## src/rtl/alu_pkg.sv

```systemverilog
// Shared definitions for the registered 8-bit ALU: operand width, opcode map and
// the divide-by-zero result.
package alu_pkg;

  localparam int unsigned Width = 8;

  typedef enum logic [3:0] {
    ALU_ADD  = 4'h0,
    ALU_SUB  = 4'h1,
    ALU_MUL  = 4'h2,
    ALU_DIV  = 4'h3,
    ALU_SHL  = 4'h4,
    ALU_SHR  = 4'h5,
    ALU_ROL  = 4'h6,
    ALU_ROR  = 4'h7,
    ALU_AND  = 4'h8,
    ALU_OR   = 4'h9,
    ALU_XOR  = 4'hA,
    ALU_NOR  = 4'hB,
    ALU_NAND = 4'hC,
    ALU_XNOR = 4'hD,
    ALU_GT   = 4'hE,
    ALU_EQ   = 4'hF
  } alu_op_e;

  localparam logic [Width-1:0] DivZeroResult = {Width{1'b1}};

endpackage

```

## src/rtl/alu_core.sv

```systemverilog
// Purely combinational ALU function plus the carry-out of A+B, which is produced
// for every opcode.
module alu_core
  import alu_pkg::*;
(
  input  logic [Width-1:0] a_i,
  input  logic [Width-1:0] b_i,
  input  logic [3:0]       sel_i,
  output logic [Width-1:0] result_o,
  output logic             carry_o
);

  logic [Width:0]       sum;
  logic [2*Width-1:0]   prod;
  logic [Width-1:0]     quot;

  assign sum     = {1'b0, a_i} + {1'b0, b_i};
  assign prod    = {{Width{1'b0}}, a_i} * {{Width{1'b0}}, b_i};
  assign quot    = (b_i == '0) ? DivZeroResult : (a_i / b_i);
  assign carry_o = sum[Width];

  always_comb begin
    result_o = '0;
    unique case (alu_op_e'(sel_i))
      ALU_ADD:  result_o = sum[Width-1:0];
      ALU_SUB:  result_o = a_i - b_i;
      ALU_MUL:  result_o = prod[Width-1:0];
      ALU_DIV:  result_o = quot;
      ALU_SHL:  result_o = {a_i[Width-2:0], 1'b0};
      ALU_SHR:  result_o = {1'b0, a_i[Width-1:1]};
      ALU_ROL:  result_o = {a_i[Width-2:0], a_i[Width-1]};
      ALU_ROR:  result_o = {a_i[0], a_i[Width-1:1]};
      ALU_AND:  result_o = a_i & b_i;
      ALU_OR:   result_o = a_i | b_i;
      ALU_XOR:  result_o = a_i ^ b_i;
      ALU_NOR:  result_o = ~(a_i | b_i);
      ALU_NAND: result_o = ~(a_i & b_i);
      ALU_XNOR: result_o = ~(a_i ^ b_i);
      ALU_GT:   result_o = {{(Width-1){1'b0}}, (a_i > b_i)};
      ALU_EQ:   result_o = {{(Width-1){1'b0}}, (a_i == b_i)};
      default:  result_o = '0;
    endcase
  end

endmodule

```

## src/rtl/alu.sv

```systemverilog
// Registered ALU: captures f(A, B, ALU_Sel) and the add carry every clock, with
// synchronous active-low reset clearing both outputs.
module alu
  import alu_pkg::*;
(
  input  logic             clk,
  input  logic             rst_n,
  input  logic [Width-1:0] A,
  input  logic [Width-1:0] B,
  input  logic [3:0]       ALU_Sel,
  output logic [Width-1:0] ALU_Out,
  output logic             CarryOut
);

  logic [Width-1:0] alu_out_d, alu_out_q;
  logic             carry_d, carry_q;

  alu_core u_core (
    .a_i      (A),
    .b_i      (B),
    .sel_i    (ALU_Sel),
    .result_o (alu_out_d),
    .carry_o  (carry_d)
  );

  always_ff @(posedge clk) begin
    if (!rst_n) begin
      alu_out_q <= '0;
      carry_q   <= 1'b0;
    end else begin
      alu_out_q <= alu_out_d;
      carry_q   <= carry_d;
    end
  end

  assign ALU_Out  = alu_out_q;
  assign CarryOut = carry_q;

endmodule

```

## config.mk

```make
export PLATFORM = asap7
export DESIGN_NAME = alu
export DESIGN_NICKNAME = d
export VERILOG_FILES = /design/src/rtl/alu_pkg.sv /design/src/rtl/alu_core.sv /design/src/rtl/alu.sv
export SDC_FILE = /design/constraint.sdc
export NUM_CORES = 1
export LEC_CHECK = 0
export BUFFER_PORTS_ARGS = -buffer_cell BUFx2_ASAP7_75t_R
export CORE_MARGIN = 0.75
export CORE_UTILIZATION = 35
export CORNER = TC
export DETAILED_ROUTE_END_ITERATION = 8
export SYNTH_ARGS = -nofsm -noshare
export SYNTH_HDL_FRONTEND = slang
export SYNTH_SLANG_ARGS = --single-unit
export TNS_END_PERCENT = 100
```

## constraint.sdc

```tcl
# times in ps, capacitances in fF
create_clock -name clk -period 1670 [get_ports clk]
set_input_delay 250.5 -clock clk [delete_from_list [all_inputs] [get_ports clk]]
set_output_delay 250.5 -clock clk [all_outputs]
set_load 10 [all_outputs]
```

== Word level (Yosys, flattened, before mapping) ==
Index checks and enable logic that the tools add are counted.

* Logic and storage cells: 33
* Input port bits: 22
* Latch bits: 0
* Output and inout port bits: 9
* RAM bits: 0
* ROM bits: 0
* Register bits after elaboration: 9
* Memories kept: 0

* Add/sub/neg operators: 2
* Mux-type cells: 2
* Bitwise operators: 6
* Multipliers: 1
* Reduce and logical (&&, ||, !) cells: 2
* Magnitude comparators: 1
* Equality and inequality tests: 16
* Div/mod/pow operators: 1
* Shift operators: 0

{| class="wikitable"
|+ Operators with widths
! cell !! number
|-
| $pmux 8 s16 || 1
|-
| $eq 4x4->1 const B || 8
|-
| $not 8->8 || 3
|-
| $eq 4x3->1 const B || 4
|-
| $add 8x8->9 || 1
|-
| $and 8x8->8 || 1
|-
| $div 8x8->8 || 1
|-
| $eq 4x2->1 const B || 2
|-
| $eq 8x8->1 || 1
|-
| $gt 8x8->1 || 1
|-
| $logic_not 8->1 || 1
|-
| $mul 8x8->8 || 1
|-
| $mux 8 || 1
|-
| $or 8x8->8 || 1
|-
| $sub 8x8->8 || 1
|-
| $xor 8x8->8 || 1
|-
| $eq 4x1->1 const B || 1
|-
| $logic_not 4->1 || 1
|}

== Longest topological paths before layout ==
Gate-level depths: netlist (run 1).

* Depth in word-level cells: 3
* Mapped depth: 38
* Depth with buffers taken out: 36

== Hierarchy ==
Synthesis (run 1) repeated with hierarchy kept, for this count alone.

* Cells, all modules: 716
* Area, all modules: 79.199 µm²

{| class="wikitable"
|+ By module, submodules not included
! module !! cells an instance !! area each (µm²) !! sequential area each (µm²) !! instances
|-
| alu_core || 689 || 75.393 || 0.000 || 1
|-
| alu || 27 || 3.805 || 2.624 || 1
|}

== Worst setup path before layout (run 1) ==
No wires, ideal clock.

* Path type: input-to-reg
* From: in B[5]
* To: reg alu_out_q[0] (netlist: ALU_Out[0])
* Stages: 38
* Arrival: 1347.4 ps
* Data required time: 1652.6 ps
* Slack: 305.2 ps
* Library setup time: 17.4 ps
* Path buffers: 2
* Cells stage by stage: BUFx6f > OR5x2 > OR2x6 > OA31x2 > AO22x2 > OR3x1 > NAND2x1 > FAx1 > INVx1 > AO32x1 > OA21x2 > OA21x2 > NOR2x1 > FAx1 > INVx1 > AND5x1 > AOI211x1 > OA21x2 > (+2 left out) > XNOR2x2 > FAx1 > AO221x1 > BUFx6f > AO31x2 > OA33x2 > AND2x2 > NAND2x1 > FAx1 > MAJx2 > MAJx2 > XNOR2x2 > OR3x1 > NAND3x1 > AND4x1 > OA211x2 > OA21x2 > OA21x2

* Cells in the longest elaborated chain, start to end: 3
* Elaborated cells between the ends (all ways): 6
* Classes of those cells: div (1); order compare (1); eq/ne (1); mux (2); reduce/logical (1)

{| class="wikitable"
|+ RTL lines
! item !! RTL line !! RTL
|-
| start, declared || alu.sv:9 || <nowiki>input logic [Width-1:0] B,</nowiki>
|-
| $div 8x8->8 or $logic_not 8->1 (tied branches) || alu_core.sv:19 || <nowiki>assign quot = (b_i == '0) ? DivZeroResult : (a_i / b_i);</nowiki>
|-
| $mux 8 || alu_core.sv:19 ||
|-
| $pmux 8 s16 (*) || alu_core.sv:24 || <nowiki>unique case (alu_op_e'(sel_i))</nowiki>
|-
| end signal, assigned || alu.sv:31 || <nowiki>alu_out_q <= alu_out_d;</nowiki>
|-
| end, declared || alu.sv:15 || <nowiki>logic [Width-1:0] alu_out_d, alu_out_q;</nowiki>
|}

Mark *: on every way between the ends. The rest lies on a longest branch, timed or not.
A chain may end at the register's enable or synchronous reset.

== Worst setup path after layout (run 1) ==
* From: in B[3]
* To: reg alu_out_q[0] (netlist: ALU_Out[0])

The elaborated chain is that of the path after synthesis.

==> results of run 1 <==
## synthesized netlist by cell type, drive strengths merged
cell / count
AND2: 62
AND3: 34
AND4: 14
AND5: 7
AO21: 35
AO211: 1
AO22: 2
AO221: 16
AO222: 2
AO31: 1
AO32: 19
AOI21: 17
AOI211: 7
AOI22: 3
AOI221: 2
BUF: 43
DFFHQN: 9
FA: 20
INV: 56
MAJ: 28
NAND2: 46
NAND3: 7
NOR2: 26
NOR3: 3
OA21: 23
OA211: 22
OA22: 2
OA31: 6
OA33: 1
OAI21: 16
OAI22: 2
OR2: 13
OR3: 21
OR4: 13
OR5: 5
XNOR2: 53
XOR2: 9
## report_power, final
part / total [W] / internal [W] / switching [W]
combinational: 0.0000692 / 0.0000329 / 0.0000362
clock: 0.00000579 / 0.00000379 / 0.00000200
sequential: 0.00000758 / 0.00000741 / 0.000000170
total: 0.0000826 / 0.0000441 / 0.0000384
## cell usage in the layout, fill, tap and decap left out, types with 12 or more instances in the layout
cell / Yosys / final
AND2x2: 62 / 62
INVx1: 56 / 56
XNOR2x2: 49 / 49
NAND2x1: 45 / 45
AO21x1: 35 / 35
AND3x1: 32 / 32
BUFx2: 37 / 31
MAJx2: 28 / 28
NOR2x1: 26 / 26
OA21x2: 23 / 23
OA211x2: 22 / 22
OR3x1: 21 / 21
FAx1: 20 / 20
AO32x1: 19 / 19
AOI21x1: 17 / 17
OAI21x1: 16 / 16
AO221x1: 15 / 15
AND4x1: 13 / 13
OR4x1: 12 / 12
OR2x2: 12 / 12
## sequential cells by signal, summed over array words and instances, names as in the netlist
signal	flops
ALU_Out	8
CarryOut	1
## cells by family after synthesis
family | share of synthesized area (%)
AOI/OAI and AO/OA | 30.1
buffers and inverters | 8.26
xor gates and xnor gates | 14.0
adders and majority gates | 10.8
and+or+nand+nor | 33.2
DFF | 3.66
## stage by stage
| stage | hold WS, ps | total power [W] |
|---|---|---|
| 6_report | 237 | 0.0000826 |
| 5_1_grt | 237 | 0.0000855 |
| 4_1_cts | 237 | 0.0000824 |
| 3_5_place_dp | 287 | 0.0000766 |
| 3_3_place_gp | 287 | 0.0000762 |
| 2_1_floorplan | 258 | 0.0000694 |
## per-layer routing
metal / vias up / track usage [%] / share of wire [%]
M1: 2271 / - / -
M2: 3370 / 21.7 / 37
M6: 0 / 0 / 0
M4: 37 / 1.20 / 11
M7: - / 0 / 0
M3: 472 / 18.5 / 50
M5: 0 / 1.18 / 2.0
## area by class of cell
class,instances,share of cell area (%)
clock buffer,4,0.512
tap,104,4.10
sequential,9,3.54
multi-input combinational,538,85.2
timing repair buffer,33,3.31
inverter,56,3.31
## worst paths after layout
check             start          to  slack, ps  cells past startpoint
setup / recovery   B[3]  ALU_Out[0]        200                     37
hold / removal    rst_n  ALU_Out[4]        237                      2
==> metrics.md, run 1 <==
| Metric | Value |
|---|---|
| Status | complete, no violations |
| Chip width | 15.8 um |
| Nature of the critical path startpoint | input pin |
| Post_cts resized | 0 |
| Fillers | 994 |
| M2 Routed Length | 677 um |
| CP dominant cell by count | OA21x2 |
| Crit share post-route | 88.0% |
| Total I/O pin count | 31 |
| Num CTS Buffers | 3 |
| Setup WS pre-CTS | 158 ps |
| Antenna-violating nets left | 0 |
| Area taken by multi-input logic gates | 63.1 um^2 |
| Critical path arrival | 1505 ps |
| Port-buffer cells | 30 |
| P&R area growth vs syn | 3.34% |
| Non-filler instance count after layout | 744 |
| Core box area | 200 um^2 |
| Register Area | 2.62 um^2 |
| Cts hold-fix bufs | 0 |
| Syn avg cell area | 0.111 um^2 |
| Tmin final | 1470 ps |
| Worst slew pin tran | 137 ps |
| Clock transition at the registers of the reported paths | 13 ps |
| P_leak | 56.2 nW |
| Deepest clock path buffer count | 2 |
| Post-DR vias/cell | 8.27 |
| WS Path Type | input pin to flip-flop |
| CTS Sinks | 9 |
| Postcts setup bufs | 0 |
| Final Setup Violations | 0 |
| Largest net degree at the start of global routing | 31 |
| DRC errors left | 0 |
| Worst Hold Class | input pin to flip-flop |
| Power Density | 1120 nW/um^2 |
| Max Clk Rate | 680 MHz |
| Yosys Warn Count | 1 |
| Setup TNS | 0 ps |
| H-tree Lvls | 1 |
| Placed cells | 740 |
| Yosys reg bits | 9 |
| Slew headroom | 57.2% |
| RSZ-0062 raised after global routing | no |
| Max Cap Viol | 0 |
| Vias post-DR | 6150 |
| CTS tree | built |
| Post-route core utilization | 37.0% |
| Type of destination of the critical path | flip-flop |
| Initial Util | 35.8% |
| Peak fanout along the critical path | 25 |
| Die Height | 15.8 um |
| Dpl cell area | 73.7 um^2 |
| Worst VDD drop | 326 uV |
| M3 WL | 927 um |
| Syn Nets | 688 |
| Avg WL per Cell | 2.49 um |
| Diodes inserted | 0 |
| Slowest-stage cell, CP | OR5x2 |
| Sequential area share after synthesis | 3.66% |
| Mapped Cells | 646 |
| Routability cong. | 0.616 |
| Distinct cells, synth | 50 |
| First-pass GRT wire length | 2850 um |
| DR WL M4 | 209 um |
| Final Hold Viols | 0 |
| Crit path max-delay family | compound AO/OA/AOI/OAI gates |
| GRT Overall Usage | 8.86% |
| CP max stage delay | 83 ps |
| Starting DRT DRC Count | 165 |
| Final nets | 683 |
| Share of cells above drive strength 1 | 41.3% |
| Slew Limit Fails | 0 |
| Yosys top cell area share | 11.0% |
| Total grt overflow | 0 |
| Drt pass-1 iters | 4 |
| Die area | 250 um^2 |
| Placement Rows | 52 |
| Cell area after synthesis | 71.6 um^2 |
| Final WS setup | 200 ps |
| Synth area leaders | XNOR2x2, AND2x2, FAx1 |
| Drt total wl | 1850 um |
| Post-Layout Inst Area | 74.0 um^2 |
| Worst endpoint required time | 1705 ps |
| CTS Root Cell | BUFx4 |
| Number of global-route vias before repair | 5471 |
| Leading area contributor after synthesis | XNOR2x2 |
| CP bufs+invs | 3 |
| Post-DP HPWL | 1440 um |
Note: power is estimated with default switching activity, not from simulation.
==> run 2: changes to the inputs <==
--- a/config.mk
+++ b/config.mk
@@ -6,10 +6,13 @@
 export NUM_CORES = 1
 export LEC_CHECK = 0
 export BUFFER_PORTS_ARGS = -buffer_cell BUFx2_ASAP7_75t_R
+export CELL_PAD_IN_SITES_DETAIL_PLACEMENT = 1
+export CELL_PAD_IN_SITES_GLOBAL_PLACEMENT = 1
 export CORE_MARGIN = 0.75
 export CORE_UTILIZATION = 35
 export CORNER = TC
 export DETAILED_ROUTE_END_ITERATION = 8
+export PLACE_DENSITY_LB_ADDON = 0.1
 export SYNTH_ARGS = -nofsm -noshare
 export SYNTH_HDL_FRONTEND = slang
 export SYNTH_SLANG_ARGS = --single-unit
==> run 2 against run 1 <==
Global-route usage up 1.5 points. Critical endpoint unchanged. Largest power group unchanged. Critical path depth unchanged. Hold slack worse by 0.65 ps. Utilization up 0.17 points.
==> metrics.md, run 2 (synthesized netlist as in run 1, its figures left out) <==
| Metric | Value |
|---|---|
| Worst endpoint required time | 1705 ps (about the same) |
| Commonest non-fill, non-tap cell in the layout | AND2x2 |
| Postcts setup bufs | 0 (unchanged) |
| Deepest clock path buffer count | 2 (unchanged) |
| CTS Root Cell | BUFx4 |
| Fillers | 1273 (+28%) |
| Tmin final | 1461 ps (-9.48 ps) |
| Final Setup Violations | 0 (unchanged) |
| Total grt overflow | 0 (unchanged) |
| First-pass GRT wire length | 3230 um (+13%) |
| Post-DR vias/cell | 8.31 (+0.53%) |
| Final nets | 687 (+0.59%) |
| CTS Sinks | 9 (unchanged) |
| WS Path Type | input pin to flip-flop |
| Total I/O pin count | 31 (unchanged) |
| Worst Hold Path EP | ALU_Out[4] |
| Largest net degree at the start of global routing | 31 (unchanged) |
| Final Hold Viols | 0 (unchanged) |
| Die Height | 15.8 um (unchanged) |
| Routability cong. | 0.590 (-4.2%) |
| CTS tree | built |
| Power Density | 1130 nW/um^2 (+0.91%) |
| Crit share post-route | 87.5% (-0.57 points) |
| Drt total wl | 2160 um (+17%) |
| Cts hold-fix bufs | 0 (unchanged) |
| Critical path arrival | 1496 ps (-9 ps) |
| Die area | 250 um^2 (unchanged) |
| Max Clk Rate | 685 MHz (+0.65%) |
| Nature of the critical path startpoint | input pin |
| Min-Delay Path Depth | 2 (unchanged) |
| Peak fanout along the critical path | 30 (+20%) |
| P&R area growth vs syn | 3.83% |
| Post_cts resized | 0 (unchanged) |
| Hold wc startpoint | rst_n |
| DRC errors left | 0 (unchanged) |
| Hold Slack | 236 ps (-0.655 ps) |
| DR WL M4 | 158 um (-24%) |
| Worst Hold Class | input pin to flip-flop |
| Slew headroom | 54.5% (-2.7 points) |
| Slowest-stage cell, CP | BUFx2 |
| P_leak | 56.6 nW (+0.73%) |
| Worst slew pin tran | 146 ps (+8.73 ps) |
| Avg WL per Cell | 2.89 um (+16%) |
| CP max stage delay | 61 ps (-22 ps) |
| Placement Rows | 52 (unchanged) |
| RSZ-0062 raised after global routing | no |
| Most frequent cells in the layout | AND2x2, INVx1, XNOR2x2, NAND2x1, AO21x1 |
| Core box area | 200 um^2 (unchanged) |
| Max Cap Viol | 0 (unchanged) |
| Vias post-DR | 6216 (+1.1%) |
| Antenna-violating nets left | 0 (unchanged) |
| M2 Routed Length | 914 um (+35%) |
| Port-buffer cells | 30 (unchanged) |
| Initial Util | 35.8% (unchanged) |
| Register Area | 2.62 um^2 (unchanged) |
| Area taken by multi-input logic gates | 63.1 um^2 (unchanged) |
| Type of destination of the critical path | flip-flop |
| Max layer used | M5 |
| Number of flip-flops in the largest register | 8 (unchanged) |
| Clock transition at the registers of the reported paths | 13 ps (about the same) |
| Starting DRT DRC Count | 174 (+5.5%) |
| Share of cells above drive strength 1 | 41.6% (+0.36 points) |
| CP dominant cell by count | OA21x2 |
| Slew Limit Fails | 0 (unchanged) |
| Diodes inserted | 0 (unchanged) |
| Num CTS Buffers | 3 (unchanged) |
| H-tree Lvls | 1 (unchanged) |
| Drt pass-1 iters | 4 (unchanged) |
| Setup TNS | 0 ps (unchanged) |
| GRT Overall Usage | 10.4% (+1.5 points) |
| Chip width | 15.8 um (unchanged) |
| Worst VDD drop | 316 uV (-2.8%) |
| Number of global-route vias before repair | 5738 (+4.9%) |
| M3 WL | 1070 um (+15%) |
| Post-DP HPWL | 1670 um (+16%) |
| Status | complete, no violations |
## run 2: worst max path at each step
| stage | from | endpoint | slack, ps | cells past startpoint |
|---|---|---|---|---|
| after floorplan | B[5] | ALU_Out[0] | 305 | 38 |
| after global placement | B[0] | ALU_Out[0] | 186 | 37 |
| after detailed placement | B[0] | ALU_Out[0] | 168 | 37 |
| final | B[0] | ALU_Out[0] | 209 | 37 |
| after CTS | B[0] | ALU_Out[0] | 219 | 37 |
| after global routing | B[0] | ALU_Out[0] | 170 | 37 |
## run 2: per-stage QoR
stage	setup WS (ps)	power [W]	cells	utilization (%)	area [um^2]
CTS	219	0.0000840	748	37.2	74.4
global placement	186	0.0000777	744	37.0	74.0
detailed placement	168	0.0000781	744	37.0	74.0
global route	170	0.0000872	748	37.2	74.4
floorplan	305	0.0000694	646	-	71.6
finish	209	0.0000837	748	37.2	74.4
## run 2: critical path: cells and delay by family
| family | cells | cell delay (ps) |
|---|---|---|
| AND/OR/NAND/NOR | 14 | 437 |
| AO/OA/AOI/OAI | 12 | 400 |
| adder cells (fa/ha/maj) | 6 | 201 |
| buffers and inverters | 3 | 111 |
| XOR/XNOR | 2 | 79 |
## run 2: power breakdown
group	switching, W	internal (W)
sequential	0.000000179	0.00000741
combinational	0.0000371	0.0000331
clock	0.00000207	0.00000379
## run 2: cell type report
class                   count  area share [%]
flip-flops and latches      9            3.53
clock buffers               4           0.510
inverters                  56            3.29
multi-input cells         538            84.8
well taps                 104            4.08
repair buffers             37            3.76
## run 2: per-layer routing
layer / up-vias / global-route usage, %
M4: 29 / 1.18
M5: 0 / 0.847
M3: 339 / 21.7
M7: - / 0
M6: 0 / 0
M2: 3570 / 26.1
M1: 2278 / -
